<file path="src/rtl/mem_access_unit.sv">
// ----------------------------------------------------------------------------
// mem_access_unit
//
// Purpose: MEM-stage load/store unit for a simple in-order pipeline.
// Aligned loads and stores run a single-outstanding data-memory transaction.
// While that transaction is open the unit holds the MEM pipeline register
// through stall. Instructions with no memory operation, and misaligned
// accesses, retire on the next cycle without using the bus. All writeback
// and exception outputs are registered. A wait counter turns a missing
// dmem_ack into a bus error.
//
// FSM: IDLE -> WAIT (transaction open) -> DONE (one cycle) -> IDLE.
//
// Ports
//   clk, reset         clock, synchronous active-high reset
//   in_valid           MEM pipeline register holds a live instruction
//   in_mem_read/write  load / store request
//   in_funct3          access size/sign (LB/LH/LW/LBU/LHU, SB/SH/SW)
//   in_addr            effective address
//   in_wdata           store data
//   in_alu             non-memory result
//   in_rd              destination register
//   in_reg_write       writeback enable
//   flush              kill the current instruction
//   dmem_req/we/addr/wstrb/wdata   data-memory request (word aligned)
//   dmem_ack, dmem_rdata           data-memory response
//   stall              hold request to the hazard unit
//   wb_valid/reg_write/rd/data     registered writeback
//   misalign_exc, bus_err          registered single-cycle exception pulses
// ----------------------------------------------------------------------------
module mem_access_unit #(
   parameter int unsigned TIMEOUT_CYCLES = 255
) (
   input  logic        clk,
   input  logic        reset,
   input  logic        in_valid,
   input  logic        in_mem_read,
   input  logic        in_mem_write,
   input  logic [2:0]  in_funct3,
   input  logic [31:0] in_addr,
   input  logic [31:0] in_wdata,
   input  logic [31:0] in_alu,
   input  logic [4:0]  in_rd,
   input  logic        in_reg_write,
   input  logic        flush,
   output logic        dmem_req,
   output logic        dmem_we,
   output logic [31:0] dmem_addr,
   output logic [3:0]  dmem_wstrb,
   output logic [31:0] dmem_wdata,
   input  logic        dmem_ack,
   input  logic [31:0] dmem_rdata,
   output logic        stall,
   output logic        wb_valid,
   output logic        wb_reg_write,
   output logic [4:0]  wb_rd,
   output logic [31:0] wb_data,
   output logic        misalign_exc,
   output logic        bus_err
);

   typedef enum logic [1:0] {
      S_IDLE,
      S_WAIT,
      S_DONE
   } state_t;

   localparam logic [7:0] TIMEOUT_VAL = 8'(TIMEOUT_CYCLES);

   state_t      state_q, state_d;
   logic [7:0]  cnt_q, cnt_d;
   logic        flush_pend_q, flush_pend_d;

   // Request fields captured when the transaction opens. They stay fixed
   // until the ack, whatever happens on the pipeline inputs.
   logic [31:0] addr_q, addr_d;
   logic [2:0]  funct3_q, funct3_d;
   logic        we_q, we_d;
   logic [3:0]  wstrb_q, wstrb_d;
   logic [31:0] wdata_q, wdata_d;
   logic [4:0]  rd_q, rd_d;
   logic        reg_write_q, reg_write_d;

   logic        wb_valid_q, wb_valid_d;
   logic        wb_reg_write_q, wb_reg_write_d;
   logic [4:0]  wb_rd_q, wb_rd_d;
   logic [31:0] wb_data_q, wb_data_d;
   logic        misalign_q, misalign_d;
   logic        bus_err_q, bus_err_d;

   logic        mem_op;
   logic        misaligned;
   logic [3:0]  strb_new;
   logic [31:0] wdata_new;
   logic [7:0]  ld_byte;
   logic [15:0] ld_half;
   logic [31:0] ld_data;
   logic [7:0]  cnt_inc;
   logic        kill;

   assign mem_op     = in_mem_read | in_mem_write;
   assign misaligned = ((in_funct3[1:0] == 2'b01) &&  in_addr[0]) ||
                       ((in_funct3[1:0] == 2'b10) && (in_addr[1:0] != 2'b00));
   assign cnt_inc    = cnt_q + 8'd1;
   // A flush seen on any WAIT cycle, including the ack cycle, kills the result.
   assign kill       = flush_pend_q | flush;

   // Store lane strobes and lane-replicated store data.
   // NOTE: every always_comb output gets a default first so no path infers a latch.
   always_comb begin
      strb_new  = 4'b1111;
      wdata_new = in_wdata;
      case (in_funct3[1:0])
         2'b00: begin
            strb_new  = 4'b0001 << in_addr[1:0];
            wdata_new = {4{in_wdata[7:0]}};
         end
         2'b01: begin
            strb_new  = 4'b0011 << in_addr[1:0];
            wdata_new = {2{in_wdata[15:0]}};
         end
         default: ;
      endcase
   end

   // Load extraction from the captured address and size.
   always_comb begin
      ld_byte = dmem_rdata[7:0];
      case (addr_q[1:0])
         2'b01:   ld_byte = dmem_rdata[15:8];
         2'b10:   ld_byte = dmem_rdata[23:16];
         2'b11:   ld_byte = dmem_rdata[31:24];
         default: ;
      endcase
      ld_half = addr_q[1] ? dmem_rdata[31:16] : dmem_rdata[15:0];
      case (funct3_q[1:0])
         2'b00:   ld_data = funct3_q[2] ? {24'd0, ld_byte} : {{24{ld_byte[7]}}, ld_byte};
         2'b01:   ld_data = funct3_q[2] ? {16'd0, ld_half} : {{16{ld_half[15]}}, ld_half};
         default: ld_data = dmem_rdata;
      endcase
   end

   // Next-state and output logic.
   always_comb begin
      state_d        = state_q;
      cnt_d          = cnt_q;
      flush_pend_d   = flush_pend_q;
      addr_d         = addr_q;
      funct3_d       = funct3_q;
      we_d           = we_q;
      wstrb_d        = wstrb_q;
      wdata_d        = wdata_q;
      rd_d           = rd_q;
      reg_write_d    = reg_write_q;
      wb_valid_d     = 1'b0;
      wb_reg_write_d = 1'b0;
      wb_rd_d        = wb_rd_q;
      wb_data_d      = wb_data_q;
      misalign_d     = 1'b0;
      bus_err_d      = 1'b0;
      stall          = 1'b0;

      case (state_q)
         S_IDLE: begin
            if (in_valid && !flush) begin
               if (!mem_op) begin
                  wb_valid_d     = 1'b1;
                  wb_reg_write_d = in_reg_write;
                  wb_rd_d        = in_rd;
                  wb_data_d      = in_alu;
               end else if (misaligned) begin
                  // The faulting address is reported on wb_data.
                  wb_valid_d = 1'b1;
                  misalign_d = 1'b1;
                  wb_rd_d    = in_rd;
                  wb_data_d  = in_addr;
               end else begin
                  stall        = 1'b1;
                  state_d      = S_WAIT;
                  cnt_d        = 8'd0;
                  flush_pend_d = 1'b0;
                  addr_d       = in_addr;
                  funct3_d     = in_funct3;
                  we_d         = in_mem_write;
                  wstrb_d      = in_mem_write ? strb_new : 4'b0000;
                  wdata_d      = wdata_new;
                  rd_d         = in_rd;
                  reg_write_d  = in_reg_write;
               end
            end
         end

         S_WAIT: begin
            stall        = 1'b1;
            flush_pend_d = kill;
            if (dmem_ack) begin
               // An ack wins over a timeout on the same cycle.
               state_d        = S_DONE;
               wb_valid_d     = !kill;
               wb_reg_write_d = !kill && !we_q && reg_write_q;
               wb_rd_d        = rd_q;
               wb_data_d      = we_q ? 32'd0 : ld_data;
            end else if (cnt_inc == TIMEOUT_VAL) begin
               state_d    = S_DONE;
               wb_valid_d = !kill;
               bus_err_d  = !kill;
               wb_rd_d    = rd_q;
               cnt_d      = cnt_inc;
            end else begin
               cnt_d = cnt_inc;
            end
         end

         S_DONE: begin
            // The finished instruction still sits in the MEM register this
            // cycle, so the inputs are ignored.
            state_d      = S_IDLE;
            flush_pend_d = 1'b0;
         end

         default: state_d = S_IDLE;
      endcase
   end

   // NOTE: sequential state uses non-blocking assignments only, so every
   // register samples the pre-edge values.
   always_ff @(posedge clk) begin
      if (reset) begin
         state_q        <= S_IDLE;
         cnt_q          <= 8'd0;
         flush_pend_q   <= 1'b0;
         addr_q         <= 32'd0;
         funct3_q       <= 3'd0;
         we_q           <= 1'b0;
         wstrb_q        <= 4'd0;
         wdata_q        <= 32'd0;
         rd_q           <= 5'd0;
         reg_write_q    <= 1'b0;
         wb_valid_q     <= 1'b0;
         wb_reg_write_q <= 1'b0;
         wb_rd_q        <= 5'd0;
         wb_data_q      <= 32'd0;
         misalign_q     <= 1'b0;
         bus_err_q      <= 1'b0;
      end else begin
         state_q        <= state_d;
         cnt_q          <= cnt_d;
         flush_pend_q   <= flush_pend_d;
         addr_q         <= addr_d;
         funct3_q       <= funct3_d;
         we_q           <= we_d;
         wstrb_q        <= wstrb_d;
         wdata_q        <= wdata_d;
         rd_q           <= rd_d;
         reg_write_q    <= reg_write_d;
         wb_valid_q     <= wb_valid_d;
         wb_reg_write_q <= wb_reg_write_d;
         wb_rd_q        <= wb_rd_d;
         wb_data_q      <= wb_data_d;
         misalign_q     <= misalign_d;
         bus_err_q      <= bus_err_d;
      end
   end

   // The request is live only in WAIT, so leaving WAIT (ack, timeout or
   // reset) withdraws it on the next cycle.
   assign dmem_req     = (state_q == S_WAIT);
   assign dmem_we      = dmem_req & we_q;
   assign dmem_wstrb   = dmem_req ? wstrb_q : 4'b0000;
   assign dmem_addr    = {addr_q[31:2], 2'b00};
   assign dmem_wdata   = wdata_q;

   assign wb_valid     = wb_valid_q;
   assign wb_reg_write = wb_reg_write_q;
   assign wb_rd        = wb_rd_q;
   assign wb_data      = wb_data_q;
   assign misalign_exc = misalign_q;
   assign bus_err      = bus_err_q;

endmodule

</file>
<file path="config.mk">
export PLATFORM = ihp-sg13g2
export DESIGN_NAME = mem_access_unit
export DESIGN_NICKNAME = d
export VERILOG_FILES = /design/src/rtl/mem_access_unit.sv
export SDC_FILE = /design/constraint.sdc
export NUM_CORES = 1
export LEC_CHECK = 0
export BUFFER_PORTS_ARGS = -buffer_cell sg13g2_buf_4
export CELL_PAD_IN_SITES_DETAIL_PLACEMENT = 0
export CELL_PAD_IN_SITES_GLOBAL_PLACEMENT = 1
export CORE_UTILIZATION = 40
export CTS_BUF_LIST = sg13g2_buf_4 sg13g2_buf_8
export DETAILED_ROUTE_END_ITERATION = 16
export HOLD_SLACK_MARGIN = 0.1
export PLACE_DENSITY = 0.88
export SETUP_SLACK_MARGIN = 0.15
export SLEW_MARGIN = 30
export SYNTH_ARGS = -nofsm -noshare
export SYNTH_HDL_FRONTEND = slang
export SYNTH_SLANG_ARGS = --single-unit
</file>
<file path="constraint.sdc">
create_clock -name clk -period 1.7 [get_ports clk]
set_input_delay 0.255 -clock clk [delete_from_list [all_inputs] [get_ports clk]]
set_output_delay 0.255 -clock clk [all_outputs]
set_load 0.05 [all_outputs]
</file>
# After elaboration in Yosys (flattened, before gate mapping)
# Index checks and enable logic that the tools add are counted.
# totals
output_inout_bits	112
elab_cells	116
ff_bits	130
# op_classes
n_bitwise	8
n_reduce_logical	23
eq_ne	16
n_shift	2
add_sub_neg	1
muxes	50
# ops
cell	count
two-way mux 32 bit	7
one-hot mux 32 bit (2 select lines)	3
two-way mux 8 bit	4
two-way mux 5 bit	5
one-hot mux 8 bit (3 select lines)	1
AND reduction 4 bit	5
two-way mux 16 bit	1
one-hot mux 8 bit (2 select lines)	1
two-way mux 1 bit	14
two-way mux 2 bit	5
one-hot mux 5 bit (2 select lines)	1
adder 8 x 1 -> 8 bit, second input constant	1
equality test 2 x 1 -> 1 bit, second input constant	4
equality test 2 bit, second input constant	4
equality test 8 bit, second input constant	1
two-way mux 4 bit	2
!= test 2 bit, second input constant	4
one-hot mux 4 bit (2 select lines)	1
logical NOT 2 bit	3
one-hot mux 1 bit (2 select lines)	3
logical AND 1 bit	5
NOT 1 bit	5
AND reduction 5 bit	1
one-hot mux 2 bit (2 select lines)	1
14 further kinds	18

# Logic depth before layout (Yosys ltp)
# Gate-level depths: netlist of the first run.
# logic_depth
depth_word	7
ltp_mapped	11
depth_no_buf	6

# Worst setup path after synthesis of the first run
# Ideal clock, no wire load.
# synth_timing
path_kind	input to output
start	in in_addr[0]
end	out stall
stages	8
arrival_ns	1.145
required_ns	1.445
path_buffers	4
path_slack_ns	0.300
path_cell_list	buf_8 > or2_1 > a221oi_1 > buf_4 > nand2_1 > buf_2 > buf_2 > nand2_1
# synth_via
elab_chain_len	7
# synth_lines
item	line	source
start, declared	40	input logic [31:0] in_addr,
nonzero test 2 bit	103	((in_funct3[1:0] == 2'b10) && (in_addr[1:0] != 2'b00));
logical AND 1 bit	103	
logical OR 1 bit (*)	102	assign misaligned = ((in_funct3[1:0] == 2'b01) && in_addr[0]) ||
two-way mux 1 bit (*)	171	end else if (misaligned) begin
two-way mux 1 bit (*)	166	if (!mem_op) begin
two-way mux 1 bit (*)	165	if (in_valid && !flush) begin
one-hot mux 1 bit (2 select lines) (*)	163	case (state_q)
end, declared	53	output logic stall,
# Mark *: on every way between the ends. The rest lies on a longest branch, timed or not.

# Worst setup path after layout of the first run
# layout_timing
start	reg state_q[0]
end	out stall
# layout_via
elab_chain_len	2
# layout_lines
item	line	source
start, declared	70	state_t state_q, state_d;
start signal, assigned	246	state_q <= state_d;
equality test 2 x 1 -> 1 bit or logical NOT 2 bit (tied branches)	163	
one-hot mux 1 bit (2 select lines) (*)	163	
# Marks and branches as above.

==> results.md, run 1 <==
* Outcome: finished, violations left
* Violated checks: fanout limit
* Clock sink total at 130
* Worst-Skew Late Latency at 300 ps
* Crit. End Element: output pin
* DR DRC count at 0
* Post-Syn Area per Cell at 14.4 um2
* Register area at 6370 um2
* WP data arrival at 1230 ps
* Post-synth cell types at 33
* Max VDD drop at 11.2 mV
* Reg clk slew, reported paths at 20 ps
* Die Ht at 226 um
* Vias after detailed routing at 8093
* Final nets at 1597
* Clock root buffer master: buf_8
* WL final at 38900 um
* Top post-synthesis cells by area: dfrbpq_1, nand2_1, a21oi_1, o21ai_1, nor2_1
* Die footprint at 51000 um2
* Psw at 1.82 mW
* Switching Fraction at 0.207
* Core area at 35900 um2
* Setup TNS at 0 ps
* CTS Buf Count at 49
* Worst Tran Pin Value at 353 ps
* Reg-to-reg slack, setup at 260 ps
* HPWL Detailed at 32300 um
* Row Count at 50
* Final period utilization at 0.871
* Area share of the largest cell type after synthesis at 0.438
* GR Overflow Total at 0
* Max-fanout violation count at 1
* Unrepaired setup endpoints after global routing: true
* Final Max Slew Viols at 0
* Hold path depth at 3
* Fillers at 2054
* Sequential area share after synthesis at 0.438
* Die width at 226 um
* Port Buffer Count at 253
* Drt via density at 5.57
* Total GRT Usage at 0.101
* Synthesis-stage register bit count at 130
* Setup violations, final at 0
* Syn Inst Count at 1008
* Antenna violations before repair at 0
* Metal2 usage at 0.241
* Clock Tree Buf Depth at 3
* CTS tree: done
* DR WL Metal3 at 18400 um
* FMAX at 675 MHz
* Ports at 256
* Clk_skew at 5.07 ps
* CP Launch Type: flip-flop
* Seq pwr share at 0.500
* R2R cell count at 8
* WP data required at 1440 ps
* Initial detailed-routing violation count at 457
* Area grow syn2layout at 39.3%
* Synthesized area at 14600 um2
* Post-synth top area cell: dfrbpq_1
* Worst setup margin at 219 ps
* Pwr dens at 433 nW/um2
* Well Taps at 0
* Clk pwr share at 0.359
* Number of global-route vias before repair at 8414
* Final hold violation count at 0
* Leak pwr at 1110 nW
* Diode count at 0
* First-pass GRT wire length at 58500 um
* Metal2 wire length at 19800 um
* Largest net degree at the start of global routing at 17
* Top fanout value on the critical path at 5
* First drt pass iteration count at 4
* YS warnings at 1
* Tmin final at 1480 ps
* Kind of critical path: flip-flop to output pin
* Internal at 6.97 mW
* Routed Antenna Nets at 0
* Max Cap Viol at 0
* Metal4 Use GR at 0
* WL/cell at 26.8 um
* Min-Delay Path Class: input port to flip-flop
* GR Util Metal3 at 0.169
* Placer congestion estimate at 0.578
* Comb power frac at 0.141
* Area of the multi-input gates at 6910 um2
* Layout cell share with drive strength beyond 1 at 0.257
* Slew HR at 0.859
* Metal4 WL at 708 um
* Grt peak-use layer: Metal2
* Setup slack at placement at -74.8 ps
* Design Power at 8.79 mW
* H-tree levels at 5
* Starting Density at 0.405
layout by cell type (no fill, tap or decap), types with 20 or more instances in the layout:
master / netlist / final
a21oi_1: 111 / 111
nor3_1: 21 / 21
a21o_1: 20 / 20
buf_8: 6 / 52
o21ai_1: 99 / 99
mux2_1: 24 / 24
nor2_1: 100 / 100
dfrbpq_1: 130 / 130
a21oi_2: 28 / 28
a221oi_1: 21 / 21
nand2b_1: 26 / 25
nor2b_1: 32 / 32
tiehi: 1 / 130
buf_2: 27 / 20
and2_1: 33 / 32
buf_1: 86 / 107
nand2_1: 168 / 167
buf_4: 6 / 260
power by group through the flow:
| stage | combinational (mW) | sequential, mW | clock, mW |
|---|---|---|---|
| 6_report | 1.24 | 4.39 | 3.16 |
| 5_1_grt | 1.34 | 4.40 | 3.35 |
| 4_1_cts | 1.23 | 4.39 | 3.20 |
| 3_5_place_dp | 1.22 | 4.42 | 0 |
| 3_3_place_gp | 1.21 | 4.42 | 0 |
| 2_1_floorplan | 0.578 | 4.56 | 0 |
synthesized netlist by cell type:
library cell	count
a21o_1	20
a21oi_1	111
a21oi_2	28
a221oi_1	21
a22oi_1	14
and2_1	33
and3_1	2
and4_1	2
buf_1	86
buf_16	3
buf_2	27
buf_4	6
buf_8	6
dfrbpq_1	130
inv_1	7
mux2_1	24
nand2_1	168
nand2b_1	26
nand3_1	15
nand3b_1	3
nand4_1	4
nor2_1	100
nor2_2	3
nor2b_1	32
nor2b_2	6
nor3_1	21
nor3_2	1
nor4_1	1
o21ai_1	99
or2_1	5
or4_1	2
tiehi	1
tielo	1
cell type report:
class,instances,area share
repair buffers,392,0.238
multi-input cells,741,0.341
tie cells,132,0.0472
inverters,7,0.00197
flip-flops and latches,130,0.314
clock buffers,49,0.0570
clock inverters,2,0.000537
through the flow:
| stage | cells | hold WS [ps] | util | area, um2 |
|---|---|---|---|---|
| finish | 1453 | 126 | 0.565 | 20300 |
| CTS | 1441 | 101 | 0.561 | 20200 |
| global route | 1453 | 100 | 0.565 | 20300 |
| global placement | 1389 | 284 | 0.528 | 19000 |
| detailed placement | 1390 | 293 | 0.529 | 19000 |
| floorplan | 1138 | 272 | - | 15500 |
state kept, by name, indices dropped and copies added (netlist names), 2 cells and up:
register    cells
addr_q         32
rd_q            5
dmem_wdata     32
wb_data        32
wb_rd           5
funct3_q        3
wstrb_q         4
state_q         2
cnt_q           8
kinds of logic after synthesis:
| logic type | share of synthesized area |
|---|---|
| DFF | 0.438 |
| other | 0.000997 |
| buffers and inverters | 0.0874 |
| AOI/OAI and AO/OA | 0.208 |
| and+or+nand+nor | 0.237 |
| muxes | 0.0299 |
metal layers:
metal   vias up  share of wire
Metal1     4247              -
Metal5        -        0.00018
Metal3      141           0.47
Metal4        2          0.018
Metal2     3703           0.51
timing repair:
action	4_1_cts	5_1_grt
gates resized for setup	4	1
pin swaps	0	3
setup buffers	0	10
hold buffers	0	2
hold endpoints to repair	0	2
setup endpoints to repair	27	18
worst paths after layout:
| path | from | end |
|---|---|---|
| setup / recovery | state_q[0] | stall |
| hold / removal | in_funct3[2] | funct3_q[2] |
| setup reg to reg | state_q[0] | dmem_wdata[13] |
| hold reg to reg | rd_q[1] | rd_q[1] |
critical path, cell delays in order (launching register included):
cell      delay, ps
dfrbpq_1        220
buf_1           160
nor3_2          200
nand2_2         130
nand2_1          70
buf_4           140
Power figures use the tool's default switching activity.
==> inputs of run 2 (changes only) <==
--- a/config.mk
+++ b/config.mk
@@ -8,9 +8,11 @@
 export BUFFER_PORTS_ARGS = -buffer_cell sg13g2_buf_4
 export CELL_PAD_IN_SITES_DETAIL_PLACEMENT = 0
 export CELL_PAD_IN_SITES_GLOBAL_PLACEMENT = 1
+export CORE_MARGIN = 20
 export CORE_UTILIZATION = 40
 export CTS_BUF_LIST = sg13g2_buf_4 sg13g2_buf_8
 export DETAILED_ROUTE_END_ITERATION = 16
+export GPL_TIMING_DRIVEN = 0
 export HOLD_SLACK_MARGIN = 0.1
 export PLACE_DENSITY = 0.88
 export SETUP_SLACK_MARGIN = 0.15
==> run 2 against run 1 <==
The flow still finishes with violations (fanout limit). Critical endpoint unchanged. Sequential power is essentially flat. Final cell count grew 4.6%. Hold slack gained 0.98 ps. Flip-flop and latch count is the same. Register-to-register slack lost 30 ps. Non-clock buffer count grew 67. First-iteration DRC count grew 0.22%. Routed wire length grew 14%. Clock skew grew 2.4 ps. Highest routed layer unchanged. Design area grew 4.0%. Via count grew 4.5%. Fmax shrank 3.9%.
==> results.md, run 2 (synthesized netlist as in run 1, its figures left out) <==
* Leak pwr at 1020 nW (-7.7%)
* Placer congestion estimate at 0.603 (+4.4%)
* Starting Density at 0.412 (+0.00723)
* Violated checks: fanout limit
* WL final at 44400 um (+14%)
* WP data arrival at 1290 ps (+60 ps)
* Diode count at 0 (unchanged)
* Commonest non-fill, non-tap cell in the layout: buf_4
* Top fanout value on the critical path at 8 (+3)
* Comb power frac at 0.152 (+0.011)
* Psw at 1.89 mW (+3.7%)
* Max VDD drop at 5.30 mV (-53%)
* Clk pwr share at 0.356 (-0.003)
* Final period utilization at 0.907 (+0.0356)
* Metal2 wire length at 22500 um (+14%)
* Slew HR at 0.879 (+0.0198)
* Metal4 Use GR at 0.00260 (+0.00260)
* Seq pwr share at 0.491 (-0.009)
* Max Cap Viol at 0 (unchanged)
* FMAX at 649 MHz (-3.9%)
* Worst-Skew Late Latency at 310 ps (about the same)
* Design Power at 8.92 mW (+1.5%)
* DR WL Metal3 at 20400 um (+11%)
* Kind of critical path: flip-flop to output pin
* Final hold violation count at 0 (unchanged)
* Largest net degree at the start of global routing at 17 (unchanged)
* WP data required at 1440 ps (about the same)
* Total GRT Usage at 0.109 (+0.00795)
* H-tree levels at 5 (unchanged)
* Row Count at 49 (-2.0%)
* GR Overflow Total at 0 (unchanged)
* Post-route insts no fill at 1520 (+4.6%)
* Unrepaired setup endpoints after global routing: true
* Ports at 256 (unchanged)
* Antenna violations before repair at 0 (unchanged)
* Pwr dens at 423 nW/um2 (-2.5%)
* Port Buffer Count at 247 (-2.4%)
* Max-fanout violation count at 1 (unchanged)
* Reg clk slew, reported paths at 20 ps (about the same)
* Final Max Slew Viols at 0 (unchanged)
* Die footprint at 53300 um2 (+4.5%)
* First-pass GRT wire length at 65400 um (+12%)
* Well Taps at 0 (unchanged)
* Vias after detailed routing at 8458 (+4.5%)
* Final nets at 1664 (+4.2%)
* Tmin final at 1540 ps (+60.5 ps)
* Outcome: finished, violations left
* CTS tree: done
* DR DRC count at 0 (unchanged)
* Internal at 7.03 mW (+0.87%)
* Setup violations, final at 0 (unchanged)
* Area grow syn2layout at 44.9%
* First drt pass iteration count at 6 (+2)
* Die Ht at 231 um (+2.2%)
* Initial detailed-routing violation count at 458 (+0.22%)
* Drt via density at 5.56 (about the same)
* Metal2 usage at 0.262 (+0.0214)
* GR Util Metal3 at 0.179 (+0.00986)
* Switching Fraction at 0.212 (+0.00462)
* WL/cell at 29.2 um (+9.1%)
* Die width at 231 um (+2.2%)
* CTS Buf Count at 49 (unchanged)
* Number of global-route vias before repair at 8863 (+5.3%)
* Clock Tree Buf Depth at 3 (unchanged)
* Layout cell share with drive strength beyond 1 at 0.269 (+0.0117)
* HPWL Detailed at 36900 um (+14%)
* Core area at 35300 um2 (-1.8%)
* Number of placed cells counting well taps at 1457 (+4.8%)
* Metal4 WL at 1430 um (+100%)
* Min-Delay Path Class: input port to flip-flop
* Commonest non-fill, non-tap cells in the layout: buf_4, nand2_1, buf_1
* Routed Antenna Nets at 0 (unchanged)
* Clock sink total at 130 (unchanged)
* CP Launch Type: flip-flop
* Worst Tran Pin Value at 304 ps (-49.7 ps)
* Grt peak-use layer: Metal2
* Clk_skew at 7.46 ps (+2.40 ps)
* Fillers at 2011 (-2.1%)
* Clock root buffer master: buf_8
* Crit. End Element: output pin
-- run 2: cell types whose count changed in the layout (fill, tap and decap cells not counted), moves of 2 or more --
cell,delta
buf_1,+34
buf_16,+3
buf_2,+21
buf_4,-3
buf_8,+11
nand2_1,-2
nand2_2,+2
-- run 2: metal layers --
layer	part of all wire	vias up
Metal3	0.46	190
Metal5	0.0017	-
Metal4	0.032	4
Metal2	0.51	3882
Metal1	-	4382
-- run 2: metrics by stage --
stage | setup TNS (ps) | instance area [um2] | hold WS, ps | setup WS (ps) | util
2_1_floorplan | 0 | 15500 | 272 | 300 | -
3_3_place_gp | 0 | 19100 | 284 | 41.5 | 0.541
3_5_place_dp | -19190 | 19600 | 289 | -504 | 0.556
4_1_cts | 0 | 20900 | 104 | 103 | 0.593
5_1_grt | 0 | 21100 | 100 | 68.2 | 0.598
6_report | 0 | 21100 | 127 | 159 | 0.598
-- run 2: timing repair --
item | 4_1_cts | 5_1_grt
setup buffers | 6 | 3
endpoints found under the hold margin | 0 | 3
hold buffers | 0 | 3
setup endpoints to repair | 105 | 81
gates resized for setup | 26 | 26
pin swaps | 4 | 2
-- run 2: power by group through the flow --
stage | Combinational, mW | Clock, mW | Sequential, mW
floorplan | 0.578 | 0 | 4.56
global placement | 1.26 | 0 | 4.41
detailed placement | 1.31 | 0 | 4.41
CTS | 1.33 | 3.20 | 4.38
global route | 1.46 | 3.35 | 4.39
finish | 1.36 | 3.18 | 4.38
-- run 2: worst paths after layout --
kind                                  from          end  slack [ps]  depth (start not counted)
worst max register to register  state_q[1]  wb_data[20]         230                          9
worst max-delay path            state_q[0]        stall         160                          9
worst min-delay path            in_addr[0]    addr_q[0]         130                          3
worst min register to register  addr_q[11]   addr_q[11]         290                          2
-- run 2: critical path, stage by stage (launching register included) --
cell      delay, ps
dfrbpq_2        180
buf_2            90
buf_8            90
nor3_2          140
nand2_2          90
buf_8            80
buf_4            80
buf_8            90
nand2_2          50
buf_8            90
-- run 2: area by class of cell --
| class | instances | area (um2) | area share |
|---|---|---|---|
| flip-flops and latches | 130 | 6370 | 0.302 |
| clock buffers | 49 | 1160 | 0.0548 |
| multi-input cells | 741 | 6920 | 0.328 |
| repair buffers | 331 | 4370 | 0.207 |
| clock inverters | 2 | 10.9 | 0.000516 |
| inverters | 7 | 43.5 | 0.00206 |
| tie cells | 132 | 958 | 0.0454 |
| plain buffers | 128 | 1270 | 0.0602 |
==> inputs of run 3 (changes only) <==
==> constraint.sdc (replaced) <==
create_clock -name clk -period 1.72 [get_ports clk]
set_input_delay 0.258 -clock clk [delete_from_list [all_inputs] [get_ports clk]]
set_output_delay 0.258 -clock clk [all_outputs]
set_load 0.05 [all_outputs]
==> run 3 against run 2 <==
The run still ends with fanout limit unresolved. Largest power group unchanged. Sequential power decreased by 1%. Utilization decreased by 0.17 points. Clock skew decreased by 0.91 ps.
==> results.md, run 3 (synthesized netlist as in run 1, its figures left out) <==
* Slowest CP cell: dfrbpq_2
* Final hold violation count at 0 (unchanged)
* Internal at 6.94 mW (-1.3%)
* Largest net degree at the start of global routing at 17 (unchanged)
* Reg clk slew, reported paths at 20 ps (about the same)
* Reg-to-reg slack, setup at 190 ps (-40 ps)
* Die footprint at 53300 um2 (unchanged)
* DR WL Metal3 at 20500 um (+0.45%)
* Commonest non-fill, non-tap cell in the layout: buf_4
* Leak pwr at 1030 nW (+0.15%)
* CTS Buf Count at 49 (unchanged)
* Die width at 231 um (unchanged)
* Final nets at 1662 (-0.12%)
* Commonest non-fill, non-tap cells in the layout: buf_4, nand2_1, buf_1
* Vias after detailed routing at 8520 (+0.73%)
* Slew HR at 0.883 (+0.00409)
* FMAX at 645 MHz
* CP Launch Type: flip-flop
* Tmin final at 1550 ps
* First drt pass iteration count at 5 (-1)
* Placer congestion estimate at 0.603 (unchanged)
* Max Cap Viol at 0 (unchanged)
* WL/cell at 29.2 um (-0.14%)
* Routed Antenna Nets at 0 (unchanged)
* Well Taps at 0 (unchanged)
* Crit. End Element: output pin
* Final Max Slew Viols at 0 (unchanged)
* DR DRC count at 0 (unchanged)
* Drt via density at 5.61 (+0.87%)
* Ports at 256 (unchanged)
* Kind of critical path: flip-flop to output pin
* Clock root buffer master: buf_8
* Worst-Skew Late Latency at 310 ps (about the same)
* Outcome: finished, violations left
* CP Buf/Inv Count at 6 (unchanged)
* Initial detailed-routing violation count at 472 (+3.1%)
* Clk_skew at 6.56 ps (-0.909 ps)
* Antenna violations before repair at 0 (unchanged)
* Max-fanout violation count at 1 (unchanged)
* H-tree levels at 5 (unchanged)
* Layout cell share with drive strength beyond 1 at 0.265 (-0.00360)
* Total GRT Usage at 0.109 (about the same)
* Port Buffer Count at 247 (unchanged)
* CP cell instances: buf_2, buf_8, nor3_2, nand2_2, buf_8, buf_4, buf_8, nand2_2, buf_8
* Seq pwr share at 0.492 (about the same)
* Min-Delay Path Class: input port to flip-flop
* HPWL Detailed at 36900 um (unchanged)
* Metal4 WL at 1660 um (+16%)
* Max VDD drop at 5.30 mV (about the same)
* GR Overflow Total at 0 (unchanged)
* Area grow syn2layout at 44.5%
* Max stage delay on crit path at 180 ps (about the same)
* Pwr dens at 418 nW/um2 (-0.97%)
* Worst Tran Pin Value at 294 ps (-10.3 ps)
* Comb power frac at 0.151 (about the same)
* Violated checks: fanout limit
* Design Power at 8.80 mW (-1.2%)
* WP data required at 1460 ps (+20 ps)
* Starting Density at 0.412 (unchanged)
* Psw at 1.86 mW (-1.2%)
* Top fanout value on the critical path at 8 (unchanged)
* Clk pwr share at 0.357 (about the same)
* Setup TNS at 0 ps (unchanged)
* Number of global-route vias before repair at 8861 (-0.023%)
* Core area at 35300 um2 (unchanged)
* Diode count at 0 (unchanged)
* Util after Layout at 0.596 (-0.00170)
* CTS Hold Buffers Added at 0 (unchanged)
* Row Count at 49 (unchanged)
* Delay-heaviest family, CP: buffers and inverters
* Clock Tree Buf Depth at 3 (unchanged)
* Die Ht at 231 um (unchanged)
* Final period utilization at 0.902
* First-pass GRT wire length at 65300 um (about the same)
* Setup violations, final at 0 (unchanged)
* WP data arrival at 1290 ps (about the same)
* Metal2 wire length at 22200 um (-1.7%)
* Switching Fraction at 0.212 (about the same)
* Unrepaired setup endpoints after global routing: true
* Clock sink total at 130 (unchanged)
* Most used cell, CP: buf_8
* WL final at 44300 um (-0.27%)
* CTS tree: done
## run 3: cell types whose count changed in the layout (fill, tap and decap cells not counted)
| cell | before | now |
|---|---|---|
| buf_1 | 141 | 147 |
| buf_2 | 41 | 37 |
| buf_4 | 257 | 256 |
| dlygate4sd3_1 | 3 | 0 |
| nand2_1 | 165 | 166 |
| nand2_2 | 3 | 2 |
## run 3: area by class of cell
type / count / area [um2]
tie cells: 132 / 958
clock buffers: 49 / 1160
multi-input cells: 741 / 6920
inverters: 7 / 43.5
fillers: 2019 / 14300
flip-flops and latches: 130 / 6370
plain buffers: 128 / 1270
repair buffers: 329 / 4310
clock inverters: 2 / 10.9
## run 3: path summary, 6_finish.rpt
kind	startpoint	to	cells past startpoint
setup / recovery	state_q[0]	stall	9
hold reg to reg	addr_q[11]	addr_q[11]	2
hold / removal	in_addr[0]	addr_q[0]	3
setup reg to reg	state_q[1]	wb_data[20]	9
## run 3: tightest hold or removal path: stages
cell     delay, ps
buf_8           60
nand2_1         30
a21oi_1         40
## run 3: timing repair
action / in CTS / in global routing
endpoints found under the hold margin: 0 / 0
gates resized for setup: 22 / 23
setup buffers: 5 / 5
setup endpoints to repair: 81 / 60
pin swaps: 2 / 3
## run 3: routing by layer
layer / track usage / share of wire / vias up
Metal5: 0 / 0.00029 / -
Metal3: 0.179 / 0.46 / 223
Metal1: - / - / 4376
Metal4: 0.00260 / 0.037 / 2
Metal2: 0.262 / 0.50 / 3919
## run 3: stage by stage
stage	hold WS [ps]	setup WS, ps	cell area (um2)	std cells
after floorplan	272	314	15500	1138
after global placement	284	55.5	19100	1385
after detailed placement	289	-487	19600	1457
after CTS	107	83.8	20900	1513
after global routing	101	77.8	21000	1518
final	128	169	21000	1518
## run 3: power groups by stage
stage               sequential [mW]  combinational, mW  clock (mW)
finish                         4.33               1.33        3.14
global route                   4.34               1.43        3.32
CTS                            4.33               1.31        3.17
detailed placement             4.36               1.29           0
global placement               4.36               1.24           0
floorplan                      4.51              0.571           0
